`config.mk`:
```
export PLATFORM = asap7
export DESIGN_NAME = alu_exec_unit
export DESIGN_NICKNAME = d
export VERILOG_FILES = /design/src/rtl/alu_exec_unit_pkg.sv /design/src/rtl/alu_exec_unit_alu.sv /design/src/rtl/alu_exec_unit.sv
export SDC_FILE = /design/constraint.sdc
export NUM_CORES = 1
export LEC_CHECK = 0
export BUFFER_PORTS_ARGS = -buffer_cell BUFx2_ASAP7_75t_R
export CAP_MARGIN = 20
export CORE_MARGIN = 1
export CORE_UTILIZATION = 62
export CORNER = TC
export CTS_BUF_LIST = BUFx4_ASAP7_75t_R BUFx8_ASAP7_75t_R
export CTS_CLUSTER_SIZE = 16
export DETAILED_ROUTE_END_ITERATION = 12
export PLACE_DENSITY = 0.85
export SLEW_MARGIN = 30
export SYNTH_ARGS = -nofsm -noshare
export SYNTH_HDL_FRONTEND = slang
export SYNTH_SLANG_ARGS = --single-unit
```
`constraint.sdc`:
```
# times in ps, capacitances in fF
create_clock -name _clk -period 515 [get_ports _clk]
set_input_delay 0 -clock _clk [delete_from_list [all_inputs] [get_ports _clk]]
set_output_delay 0 -clock _clk [all_outputs]
set_load 3 [all_outputs]
```
`src/rtl/alu_exec_unit_pkg.sv`:
```
// Shared widths, function codes and execute-state encoding for the 16-bit
// execute stage.
package alu_exec_unit_pkg;

  localparam int DATA_WIDTH  = 16;
  localparam int FUNC_WIDTH  = 4;
  localparam int SHAMT_WIDTH = $clog2(DATA_WIDTH) + 1;

  localparam logic [FUNC_WIDTH-1:0] FUNC_SET = 4'd0;
  localparam logic [FUNC_WIDTH-1:0] FUNC_ADD = 4'd1;
  localparam logic [FUNC_WIDTH-1:0] FUNC_SUB = 4'd2;
  localparam logic [FUNC_WIDTH-1:0] FUNC_AND = 4'd3;
  localparam logic [FUNC_WIDTH-1:0] FUNC_OR  = 4'd4;
  localparam logic [FUNC_WIDTH-1:0] FUNC_XOR = 4'd5;
  localparam logic [FUNC_WIDTH-1:0] FUNC_NOT = 4'd6;
  localparam logic [FUNC_WIDTH-1:0] FUNC_LSS = 4'd7;
  localparam logic [FUNC_WIDTH-1:0] FUNC_EQL = 4'd8;
  localparam logic [FUNC_WIDTH-1:0] FUNC_GRT = 4'd9;
  localparam logic [FUNC_WIDTH-1:0] FUNC_ULS = 4'd10;
  localparam logic [FUNC_WIDTH-1:0] FUNC_URS = 4'd11;
  localparam logic [FUNC_WIDTH-1:0] FUNC_SLS = 4'd12;
  localparam logic [FUNC_WIDTH-1:0] FUNC_SRS = 4'd13;
  localparam logic [FUNC_WIDTH-1:0] FUNC_ABS = 4'd14;

  typedef enum logic [1:0] {IDLE, SHIFT, DONE} exec_state_t;

  function automatic logic is_shift(input logic [FUNC_WIDTH-1:0] f);
    return (f == FUNC_ULS) || (f == FUNC_URS) || (f == FUNC_SLS) || (f == FUNC_SRS);
  endfunction

endpackage

```
`src/rtl/alu_exec_unit_alu.sv`:
```
// Combinational arithmetic/logic unit for all single-cycle operations.
// Shift codes produce zeros here; the iterative shifter lives in the top.
module alu_exec_unit_alu
  import alu_exec_unit_pkg::*;
(
  input  logic [DATA_WIDTH-1:0] a,
  input  logic [DATA_WIDTH-1:0] b,
  input  logic [FUNC_WIDTH-1:0] func,
  output logic [DATA_WIDTH-1:0] result,
  output logic                  overflow,
  output logic                  compare_bit,
  output logic                  illegal
);

  logic signed [DATA_WIDTH-1:0] sa, sb, sum, diff, neg;

  assign sa   = a;
  assign sb   = b;
  assign sum  = sa + sb;
  assign diff = sa - sb;
  assign neg  = -sa;

  always_comb begin
    result      = '0;
    overflow    = 1'b0;
    compare_bit = 1'b0;
    illegal     = 1'b0;
    case (func)
      FUNC_SET: result = a;
      FUNC_ADD: begin
        result   = sum;
        overflow = (sa[DATA_WIDTH-1] == sb[DATA_WIDTH-1]) && (sum[DATA_WIDTH-1] != sa[DATA_WIDTH-1]);
      end
      FUNC_SUB: begin
        result   = diff;
        overflow = (sa[DATA_WIDTH-1] != sb[DATA_WIDTH-1]) && (diff[DATA_WIDTH-1] != sa[DATA_WIDTH-1]);
      end
      FUNC_AND: result = a & b;
      FUNC_OR:  result = a | b;
      FUNC_XOR: result = a ^ b;
      FUNC_NOT: result = ~a;
      FUNC_LSS: begin
        compare_bit = sa < sb;
        result      = {{(DATA_WIDTH-1){1'b0}}, compare_bit};
      end
      FUNC_EQL: begin
        compare_bit = sa == sb;
        result      = {{(DATA_WIDTH-1){1'b0}}, compare_bit};
      end
      FUNC_GRT: begin
        compare_bit = sa > sb;
        result      = {{(DATA_WIDTH-1){1'b0}}, compare_bit};
      end
      // Negating the most negative value wraps back to itself; flag it.
      FUNC_ABS: begin
        result   = sa[DATA_WIDTH-1] ? neg : sa;
        overflow = sa[DATA_WIDTH-1] && neg[DATA_WIDTH-1];
      end
      FUNC_ULS, FUNC_URS, FUNC_SLS, FUNC_SRS: result = '0;
      default: illegal = 1'b1;
    endcase
  end

endmodule

```
`src/rtl/alu_exec_unit.sv`:
```
// Handshaked execute-stage responder: single-cycle ALU ops plus bit-serial
// shifts, one request in flight, response held until consumed.
module alu_exec_unit
  import alu_exec_unit_pkg::*;
(
  input  logic                  _clk,
  input  logic                  _reset,
  input  logic                  _reqValid,
  output logic                  reqReady,
  input  logic [DATA_WIDTH-1:0] _valA,
  input  logic [DATA_WIDTH-1:0] _valB,
  input  logic [FUNC_WIDTH-1:0] _funcCode,
  output logic                  respValid,
  input  logic                  _respReady,
  output logic [DATA_WIDTH-1:0] result,
  output logic                  overflow,
  output logic                  compareBit,
  output logic                  illegalFunc
);

  exec_state_t             state;
  logic [FUNC_WIDTH-1:0]   op_p0;
  logic [SHAMT_WIDTH-1:0]  cnt_p0;
  logic [SHAMT_WIDTH-1:0]  amt_in;
  logic [DATA_WIDTH-1:0]   step_p0;
  logic [DATA_WIDTH-1:0]   alu_res;
  logic                    alu_ovf, alu_cmp, alu_ill;

  function automatic logic [SHAMT_WIDTH-1:0] clamp_count(input logic [DATA_WIDTH-1:0] amt);
    if (amt >= DATA_WIDTH'(DATA_WIDTH)) return SHAMT_WIDTH'(DATA_WIDTH);
    return amt[SHAMT_WIDTH-1:0];
  endfunction

  function automatic logic [DATA_WIDTH-1:0] shift_step(input logic [DATA_WIDTH-1:0] v,
                                                       input logic [FUNC_WIDTH-1:0] op);
    logic [DATA_WIDTH-1:0] r;
    case (op)
      FUNC_ULS, FUNC_SLS: r = {v[DATA_WIDTH-2:0], 1'b0};
      FUNC_SRS:           r = {v[DATA_WIDTH-1], v[DATA_WIDTH-1:1]};
      default:            r = {1'b0, v[DATA_WIDTH-1:1]};
    endcase
    return r;
  endfunction

  alu_exec_unit_alu u_alu (
    .a           (_valA),
    .b           (_valB),
    .func        (_funcCode),
    .result      (alu_res),
    .overflow    (alu_ovf),
    .compare_bit (alu_cmp),
    .illegal     (alu_ill)
  );

  assign amt_in    = clamp_count(_valB);
  assign step_p0   = shift_step(result, op_p0);
  assign reqReady  = (state == IDLE);
  assign respValid = (state == DONE);

  // The result register doubles as the shift working register.
  always_ff @(posedge _clk or posedge _reset) begin
    if (_reset) begin
      state       <= IDLE;
      op_p0       <= FUNC_SET;
      cnt_p0      <= '0;
      result      <= '0;
      overflow    <= 1'b0;
      compareBit  <= 1'b0;
      illegalFunc <= 1'b0;
    end else begin
      case (state)
        IDLE: if (_reqValid) begin
          op_p0 <= _funcCode;
          if (is_shift(_funcCode)) begin
            result      <= _valA;
            overflow    <= 1'b0;
            compareBit  <= 1'b0;
            illegalFunc <= 1'b0;
            cnt_p0      <= amt_in;
            state       <= (amt_in == '0) ? DONE : SHIFT;
          end else begin
            result      <= alu_res;
            overflow    <= alu_ovf;
            compareBit  <= alu_cmp;
            illegalFunc <= alu_ill;
            state       <= DONE;
          end
        end
        // One bit per cycle; SLS overflow sticks once the sign bit flips.
        SHIFT: begin
          result <= step_p0;
          cnt_p0 <= cnt_p0 - SHAMT_WIDTH'(1);
          if (op_p0 == FUNC_SLS && step_p0[DATA_WIDTH-1] != result[DATA_WIDTH-1])
            overflow <= 1'b1;
          if (cnt_p0 == SHAMT_WIDTH'(1)) state <= DONE;
        end
        DONE: if (_respReady) state <= IDLE;
        default: state <= IDLE;
      endcase
    end
  end

endmodule

```
==> results of run 1 <==
-- cell families after synthesis --
family,share of synthesized area
XOR/XNOR,0.118
adder cells (fa/ha/maj),0.0495
flip-flops,0.152
AND/OR/NAND/NOR,0.229
other,0.000585
AO/OA/AOI/OAI,0.356
buffers and inverters,0.0946
-- layout make-up --
cell class | count | area [um2]
Tie cell | 30 | 1.31
Timing Repair Buffer | 72 | 5.29
Tap cell | 80 | 2.33
Clock buffer | 6 | 0.685
Inverter | 73 | 3.21
Sequential cell | 30 | 11.4
Fill cell | 662 | 37.2
Clock inverter | 2 | 0.146
Multi-Input combinational cell | 492 | 56.3
-- what timing repair did --
item / CTS / global route
gates resized for setup: 0 / 0
hold buffers: 9 / 0
hold endpoints to repair: 34 / 0
-- layer usage --
| layer | track usage | up-vias | share of wire |
|---|---|---|---|
| M2 | 0.304 | 3513 | 0.33 |
| M4 | 0.0285 | 51 | 0.15 |
| M6 | 0 | 0 | 0 |
| M3 | 0.272 | 597 | 0.49 |
| M1 | - | 2404 | - |
| M7 | 0 | - | 0 |
| M5 | 0.0269 | 0 | 0.024 |
-- flip-flops by register name (all words and copies together), names as in the netlist --
name	flops
result	16
overflow	1
illegalFunc	1
state	2
compareBit	1
op_p0	4
cnt_p0	5
-- tightest hold or removal path, cell delays in order --
cell and delay, ps:
BUFx2 27, AO32x1 26, AO21x1 19
-- cells in the final DEF, fill, tap and decap left out, types with 9 or more instances in the layout --
cell	n
AO22x1	9
DFFASRHQNx1	30
OR3x1	19
INVx1	72
OA211x2	19
AOI21x1	10
OA21x2	27
OR2x2	9
XOR2x2	21
TIEHIx1	30
AO221x1	34
NOR2x1	13
AND2x2	42
BUFx2	69
AND3x1	21
OAI21x1	12
MAJx2	22
OR4x1	9
AO21x1	85
OR5x1	9
XNOR2x2	32
NAND2x1	40
-- worst min-delay path by stage --
stage                     startpoint         to  slack (ps)
final                       _valB[1]  cnt_p0[1]           2
after global routing        _valB[1]  cnt_p0[1]        0.08
after CTS                   _valB[1]  cnt_p0[1]         0.6
after detailed placement  _respReady   state[1]          29
after global placement    _respReady   state[1]          28
after floorplan           _respReady   state[1]          12
-- power groups by stage --
stage,Combinational (mW),Sequential (mW),Clock [mW]
CTS,0.391,0.146,0.0516
global route,0.410,0.148,0.0538
global placement,0.383,0.147,0
floorplan,0.334,0.140,0
detailed placement,0.387,0.148,0
finish,0.393,0.146,0.0515
==> flow_metrics.tcl, run 1 <==
set metrics [dict create \
    run_status "completed" \
    worstSetupEndpointType "register" \
    cts.sink_count 30 \
    via_count 6565 \
    internal_power_uw 329 \
    cp-endpoint "result[0]" \
    wire_length_of_the_first_global_routing_pass_mm 2.85 \
    detail_route.first_pass.iterations 6 \
    rsz0062_at_grt "false" \
    worst_setup_skew_after_layout_ps 3.97 \
    startpoint_type "input pin" \
    share_comb_of_total_power 0.666 \
    place_inst 768 \
    r2r.worst_path.cells 7 \
    crit_start "_valA[4]" \
    power.share.sequential 0.247 \
    setup-tns-final_ps 0 \
    crit_cells 16 \
    floorplan.die_area_um2 169 \
    synth-seq-cells 30 \
    seq_area_frac_synth 0.152 \
    tritoncts "done" \
    netlist_area_um2 74.8 \
    dieHeight_um 13.0 \
    final_area_um2 80.6 \
    nets_finish 748 \
    pin_count 61 \
    overflow 0 \
    drt-m2-wl_um 592 \
    synth_top_flop_cell "DFFASRHQNx1" \
    worst-slew-pin-transition_ps 169 \
    p_per_area_nw_per_um2 7330 \
    ys_warn_count 1 \
    worst-r2r-setup-slack_ps 134 \
    timing_max_transition_violations_final 0 \
    required_arrival_time_at_the_worst_endpoint_ps 553 \
    maximum_level_of_the_cts_h_tree 2 \
    post-synth-top-count-cell "AO21x1" \
    critPathMaxStageDelay_ps 47 \
    timing.final.ws_setup_ps 133 \
    grt_max_degree 31 \
    switching_share 0.443 \
    postSynthCellCount 647 \
    crit_family "compound AO/OA/AOI/OAI gates" \
    post-place-ws_ps 80.6 \
    fp.dieW_um 13.0 \
    detailedRoute.firstIterationViolations 246 \
    power.net_switching_uw 262 \
    crit_buf_inv 2 \
    clock_power_share 0.087 \
    initial_core_util 0.635 \
    placement.cell_area_um2 79.1 \
    min_path_type "input pin to register" \
    post-synth-top-area-fraction 0.152 \
    timing.slew.headroom 0.472 \
    post_layout_nonfiller_instances 785 \
    postLayoutCoreUtil 0.684 \
    route.detailed.vias_per_inst 8.36 \
    synth_area_leader_cell "DFFASRHQNx1" \
    p_total_uw 591 \
    worst_flop_to_flop_path_startpoint "state[1]" \
    port_buffers 60 \
    drt_drc_violations_left 0 \
    syn2layout_area_growth_pct 7.84 \
    post_drt_wl_per_cell_um 2.31 \
    worst_r2r_endpoint "result[6]" \
    maximum_fanout_count_along_the_critical_path 13 \
    globalRouteTotalUtil 0.130 \
    critical_path_class "input pin to register" \
    final-setup-viol-count 0 \
    final_period_minus_worst_setup_slack_ps 382 \
    clock_transition_time_at_the_flip_flop_clock_pins_of_the_worst_setup_and_hold_paths_ps 21 \
    vias_in_the_first_global_route 5826 \
    max-clock-path-buffers 2 \
    worstSkewPairLatency_ps 56 \
    netlist-cell-type-count 41 \
    cp_cell_sequence "BUFx2, XNOR2x2, OA211x2, OA31x2, OA31x2, NAND2x1, AO221x1, MAJx2, FAx1, INVx1, AND3x1, AOI21x1, OAI21x1, OA21x2, OR3x1, OA21x2" \
    rows 40 \
    drt_wl_total_mm 1.82 \
    hold_ws_ps 1.67 \
    post_synth_main_area_contributors "DFFASRHQNx1 15%, AO21x1 9.9%, XNOR2x2 6.9%" \
    layout_worst_path_cycle_share 0.742 \
    master_cell_of_the_clock_root_buffer "BUFx4" \
    power_leakage_nw 58.0 \
    final_hold_violation_count 0 \
    yosys-top-cells-count "85 x AO21x1, 73 x INVx1, 44 x BUFx2" \
    final_layout_size_suffix_gt1_frac 0.374 \
    hold-path-cell-count 3 \
    worstPathArrival_ps 421 \
    total_length_of_routed_m4_wires_um 281 \
    cts.repair_timing.setup_buffer_count 0 \
    hpwl_dp_mm 1.38 \
    max_cap_viol_count 0 \
    syn_avg_cell_area_um2 0.116 \
    total_m3_wirelength_after_detailed_routing_um 899 \
    max_freq_mhz 2620 \
    crit_slowest_cell "XNOR2x2" \
    core-area_um2 118 \
    globalplace.congestion 0.615 \
    antenna-diode-count 0 \
    postSynth.asyncResetShare 1.00 \
    antenna_violating_nets_post_route 0 \
    worst_ir_drop_vdd_uv 6340 \
    numCtsBuffers 5 \
]
(Power assumes the default switching activity.)
==> run 2, diff against run 1 <==
Clock period 515 ps to 368 ps, I/O delays scaled along.
==> flow_metrics.tcl, run 2 (synthesis gave the netlist of run 1 again) <==
set metrics [dict create \
    rsz0062_at_grt "false" \
    cp_cell_sequence "INVx1, AND2x2, AO21x1, AO221x1, AO221x1, AO221x1, OA211x2, AO21x1" \
    cts.sink_count 30 \
    fp.dieW_um 13.0 \
    antenna-diode-count 0 \
    vias_in_the_first_global_route 6217 \
    detail_route.first_pass.iterations 4 \
    master_cell_of_the_clock_root_buffer "BUFx4" \
    post_drt_wl_per_cell_um 2.20 \
    startpoint_type "register" \
    final_period_minus_worst_setup_slack_ps 337 \
    max-clock-path-buffers 2 \
    register_bank_with_the_most_flops "result" \
    layout_commonest_cell "AO21x1" \
    globalplace.congestion 0.615 \
    worstPathArrival_ps 387 \
    layout.cells.most_common_list "85 x AO21x1, 71 x INVx1, 70 x BUFx3" \
    area_of_combinational_cells_with_multiple_inputs_um2 56.3 \
    reg_top3 "result x16, cnt_p0 x5, op_p0 x4" \
    numCtsBuffers 5 \
    crit_buf_inv 1 \
    syn2layout_area_growth_pct 15.9 \
    floorplan.die_area_um2 169 \
    worst_setup_skew_after_layout_ps 3.29 \
    p_per_area_nw_per_um2 9830 \
    post_layout_nonfiller_instances 853 \
    dieHeight_um 13.0 \
    worstSkewPairLatency_ps 55 \
    maximum_fanout_count_along_the_critical_path 14 \
    cts.repair_timing.setup_buffer_count 0 \
    drt_wl_total_mm 1.88 \
    pin_count 61 \
    seqCellArea_um2 11.4 \
    setup-tns-final_ps 0 \
    cts_hold_buf 9 \
    largest_register_ffs 16 \
    max_cap_viol_count 0 \
    timing.slew.headroom 0.534 \
    worstSetupEndpointType "register" \
    clock_transition_time_at_the_flip_flop_clock_pins_of_the_worst_setup_and_hold_paths_ps 21 \
    critical_path_class "register to register" \
    layout_worst_path_cycle_share 0.916 \
    max_freq_mhz 2970 \
    hpwl_dp_mm 1.51 \
    detailedRoute.firstIterationViolations 246 \
    final-setup-viol-count 0 \
    place_inst 836 \
    run_status "completed" \
    required_arrival_time_at_the_worst_endpoint_ps 418 \
    globalRouteTotalUtil 0.136 \
    route.detailed.vias_per_inst 8.18 \
    core-area_um2 118 \
    wire_length_of_the_first_global_routing_pass_mm 2.99 \
    critical_path.most_common_cell "AO221x1" \
    worst_ir_drop_vdd_uv 8060 \
    grt_max_degree 31 \
    antenna_violating_nets_post_route 0 \
    cts_repair_resize_count 0 \
    final_layout_size_suffix_gt1_frac 0.431 \
    rows 40 \
    min_path_type "input pin to register" \
    crit_family "compound AO/OA/AOI/OAI gates" \
    worst-r2r-setup-slack_ps 31 \
    overflow 0 \
    power_leakage_nw 66.0 \
    initial_core_util 0.635 \
    crit_slowest_cell "DFFASRHQNx1" \
    timing_max_transition_violations_final 0 \
    fillers 601 \
    drt_drc_violations_left 0 \
    worst-slew-pin-transition_ps 149 \
    postLayoutCoreUtil 0.736 \
    nets_finish 816 \
    maximum_level_of_the_cts_h_tree 2 \
    port_buffers 60 \
    critPathMaxStageDelay_ps 73 \
    final_hold_violation_count 0 \
    tritoncts "done" \
    via_count 6975 \
]
-- run 2: cell count changes in the layout (fill, tap and decap cells not counted), sizes merged --
cell / change
BUF: +68
-- run 2: power by group --
part	leakage, nW	internal, mW	switching, mW	total, mW
sequential	5.11	0.156	0.0442	0.200
clock	0.989	0.0355	0.0352	0.0707
combinational	59.9	0.288	0.292	0.581
total	66.0	0.480	0.372	0.852
-- run 2: final timing paths --
check / startpoint / endpoint / depth (start not counted)
worst min register to register: cnt_p0[4] / cnt_p0[4] / 1
min in group asynchronous: _reset / cnt_p0[2] / 4
worst max-delay path: state[0] / result[6] / 8
worst max register to register: state[0] / result[6] / 8
worst min-delay path: _valB[2] / cnt_p0[2] / 5
max in group asynchronous: _reset / result[5] / 4
-- run 2: per-stage QoR --
stage / setup WS [ps] / hold WS (ps) / area (um2) / power (mW)
floorplan: -13.1 / 12.3 / 76.6 / 0.664
global placement: -14.5 / 28.6 / 85.1 / 0.765
detailed placement: -18.9 / 28.8 / 85.2 / 0.775
CTS: 36.8 / 1.03 / 86.6 / 0.848
global route: 26.9 / 3.77 / 86.6 / 0.879
finish: 31.0 / 2.05 / 86.6 / 0.852
-- run 2: per-layer routing --
layer  track usage  wire [um]  up-vias  share of wire
M5          0.0304         60        0          0.032
M6               0          0        0              0
M1               -          -     2540              -
M7               0          0        -              0
M2           0.313        574     3643           0.31
M4          0.0254        299       78           0.16
M3           0.289        943      714           0.50
-- run 2: area by class of cell --
type,instances,share of cell area
inverter,73,0.0372
timing repair buffer,140,0.130
tap,80,0.0269
clock inverter,2,0.00168
tie,30,0.0151
clock buffer,6,0.00791
sequential,30,0.131
multi-input combinational,492,0.650
-- run 2: tightest hold or removal path: cells and delay by family --
family | cells | cell delay [ps]
buffers and inverters | 3 | 43
AO/OA/AOI/OAI | 2 | 30
==> run 3, diff against run 2 <==
Settings changed: CORE_UTILIZATION 62 to 56, PLACE_DENSITY 0.85 to 0.81.
Clock period 368 ps to 290 ps, I/O delays scaled along.
==> flow_metrics.tcl, run 3 (synthesis gave the netlist of run 1 again) <==
set metrics [dict create \
    core-area_um2 130 \
    tritoncts "done" \
    worst_setup_skew_after_layout_ps 3.56 \
    final_area_um2 97.1 \
    final_hold_violation_count 0 \
    dieHeight_um 13.6 \
    vias_in_the_first_global_route 6723 \
    pin_count 61 \
    cts.sink_count 30 \
    master_cell_of_the_clock_root_buffer "BUFx4" \
    layout.cells.most_common_list "152 x BUFx3, 84 x AO21x1, 70 x INVx1" \
    worst_ir_drop_vdd_uv 4170 \
    placement.cell_area_um2 92.6 \
    detail_route.first_pass.iterations 4 \
    layout_commonest_cell "BUFx3" \
    timing_max_transition_violations_final 0 \
    rows 42 \
    maximum_fanout_count_along_the_critical_path 2 \
    clock_transition_time_at_the_flip_flop_clock_pins_of_the_worst_setup_and_hold_paths_ps 21 \
    timing.slew.headroom 0.676 \
    crit_family "compound AO/OA/AOI/OAI gates" \
    antenna_violating_nets_post_route 0 \
    rsz0062_at_grt "true" \
    cp_cell_sequence "BUFx12f, XNOR2x2, OA211x2, OA31x2, OA31x2, NAND2x1, AO221x1, MAJx2, FAx1, INVx1, AND3x1, AOI21x1, OAI21x1, OA21x2, OR3x1, OA21x2" \
    area_of_combinational_cells_with_multiple_inputs_um2 56.5 \
    drt_drc_violations_left 0 \
    max_freq_mhz 3010 \
    run_status "finished, violations left" \
    worstSetupEndpointType "register" \
    globalRouteTotalUtil 0.136 \
    floorplan.die_area_um2 184 \
    p_per_area_nw_per_um2 12100 \
    timing.final.ws_setup_ps -42.2 \
    syn2layout_area_growth_pct 29.9 \
    fillers 663 \
    layout_worst_path_cycle_share 1.15 \
    startpoint_type "input pin" \
    worstSkewPairLatency_ps 55 \
    crit_buf_inv 2 \
    detailedRoute.firstIterationViolations 209 \
    post_drt_wl_per_cell_um 2.16 \
    fp.dieW_um 13.6 \
    crit_slowest_cell "OA211x2" \
    grt_max_degree 31 \
    reg_top3 "result x16, cnt_p0 x5, op_p0 x4" \
    drt-m2-wl_um 626 \
    min_path_type "input pin to register" \
    globalplace.congestion 0.619 \
    numCtsBuffers 5 \
    hold_ws_ps 2.88 \
    initial_core_util 0.573 \
    final-setup-viol-count 11 \
    route.detailed.vias_per_inst 7.66 \
    port_buffers 60 \
    critical_path_class "input pin to register" \
    final_period_minus_worst_setup_slack_ps 332 \
    setup-tns-final_ps -181 \
    hpwl_dp_mm 1.65 \
    seqCellArea_um2 11.4 \
    critPathMaxStageDelay_ps 39 \
    via_count 7273 \
    max-clock-path-buffers 2 \
    failed_checks "negative setup slack" \
    drt_wl_total_mm 2.05 \
    required_arrival_time_at_the_worst_endpoint_ps 329 \
    largest_register_ffs 16 \
    worst-slew-pin-transition_ps 104 \
    antenna-diode-count 0 \
    total_length_of_routed_m4_wires_um 278 \
    max_cap_viol_count 0 \
    final_layout_size_suffix_gt1_frac 0.494 \
    register_bank_with_the_most_flops "result" \
    worstPathArrival_ps 371 \
    wire_length_of_the_first_global_routing_pass_mm 3.22 \
    overflow 0 \
    total_m3_wirelength_after_detailed_routing_mm 1.08 \
    maximum_level_of_the_cts_h_tree 2 \
    nets_finish 909 \
    power_leakage_nw 82.3 \
    p_total_mw 1.17 \
]
[run 3: metrics by stage]
step / util / setup WS (ps) / instances
after floorplan: - / -91.1 / 676
after global placement: 0.710 / -96.7 / 915
after detailed placement: 0.710 / -107 / 915
after CTS: 0.737 / -36.9 / 940
after global routing: 0.744 / -49.5 / 950
final: 0.744 / -42.2 / 950
[run 3: layer usage]
layer | up-vias | track usage | share of wire
M1 | 2725 | - | -
M2 | 3830 | 0.288 | 0.31
M3 | 641 | 0.307 | 0.53
M4 | 77 | 0.0278 | 0.14
M5 | 0 | 0.0307 | 0.029
M6 | 0 | 0 | 0
M7 | - | 0 | 0
[run 3: layout make-up]
cell class              instances  area share
multi-input cells             492       0.582
repair buffers                233       0.219
flip-flops and latches         30       0.117
inverters                      73      0.0338
well taps                      84      0.0252
tie cells                      30      0.0135
clock buffers                   7     0.00811
clock inverters                 1    0.000601
[run 3: path summary, 6_finish.rpt]
path                            from           to  slack, ps  depth (start not counted)
hold reg to reg            cnt_p0[4]    cnt_p0[4]         62                          1
max in group asynchronous     _reset   result[13]        249                          5
hold / removal              _valB[2]    cnt_p0[2]          3                          5
min in group asynchronous     _reset  illegalFunc         10                          5
setup reg to reg            state[0]    result[6]        -11                          8
setup / recovery            _valA[3]    result[0]        -42                         16
[run 3: worst reg2reg max path, stage delays in order, from the launching register on]
cell and delay (ps):
DFFASRHQNx1 66, INVx2 17, AND2x4 26, AO21x1 25, AO221x1 30, AO221x1 30, AO221x1 37, OA211x2 42
AO21x1 25
[run 3: what timing repair did]
item | 4_1_cts | 5_1_grt
hold buffers | 7 | 0
pin swaps | 22 | 19
hold endpoints to repair | 34 | 0
setup buffers | 10 | 11
gates resized for setup | 30 | 4
endpoints found under the setup margin | 13 | 13
[run 3: power by group]
| group | internal [mW] | total (mW) | switching, mW |
|---|---|---|---|
| Sequential | 0.198 | 0.253 | 0.0545 |
| Clock | 0.0494 | 0.0922 | 0.0428 |
| Combinational | 0.432 | 0.828 | 0.396 |
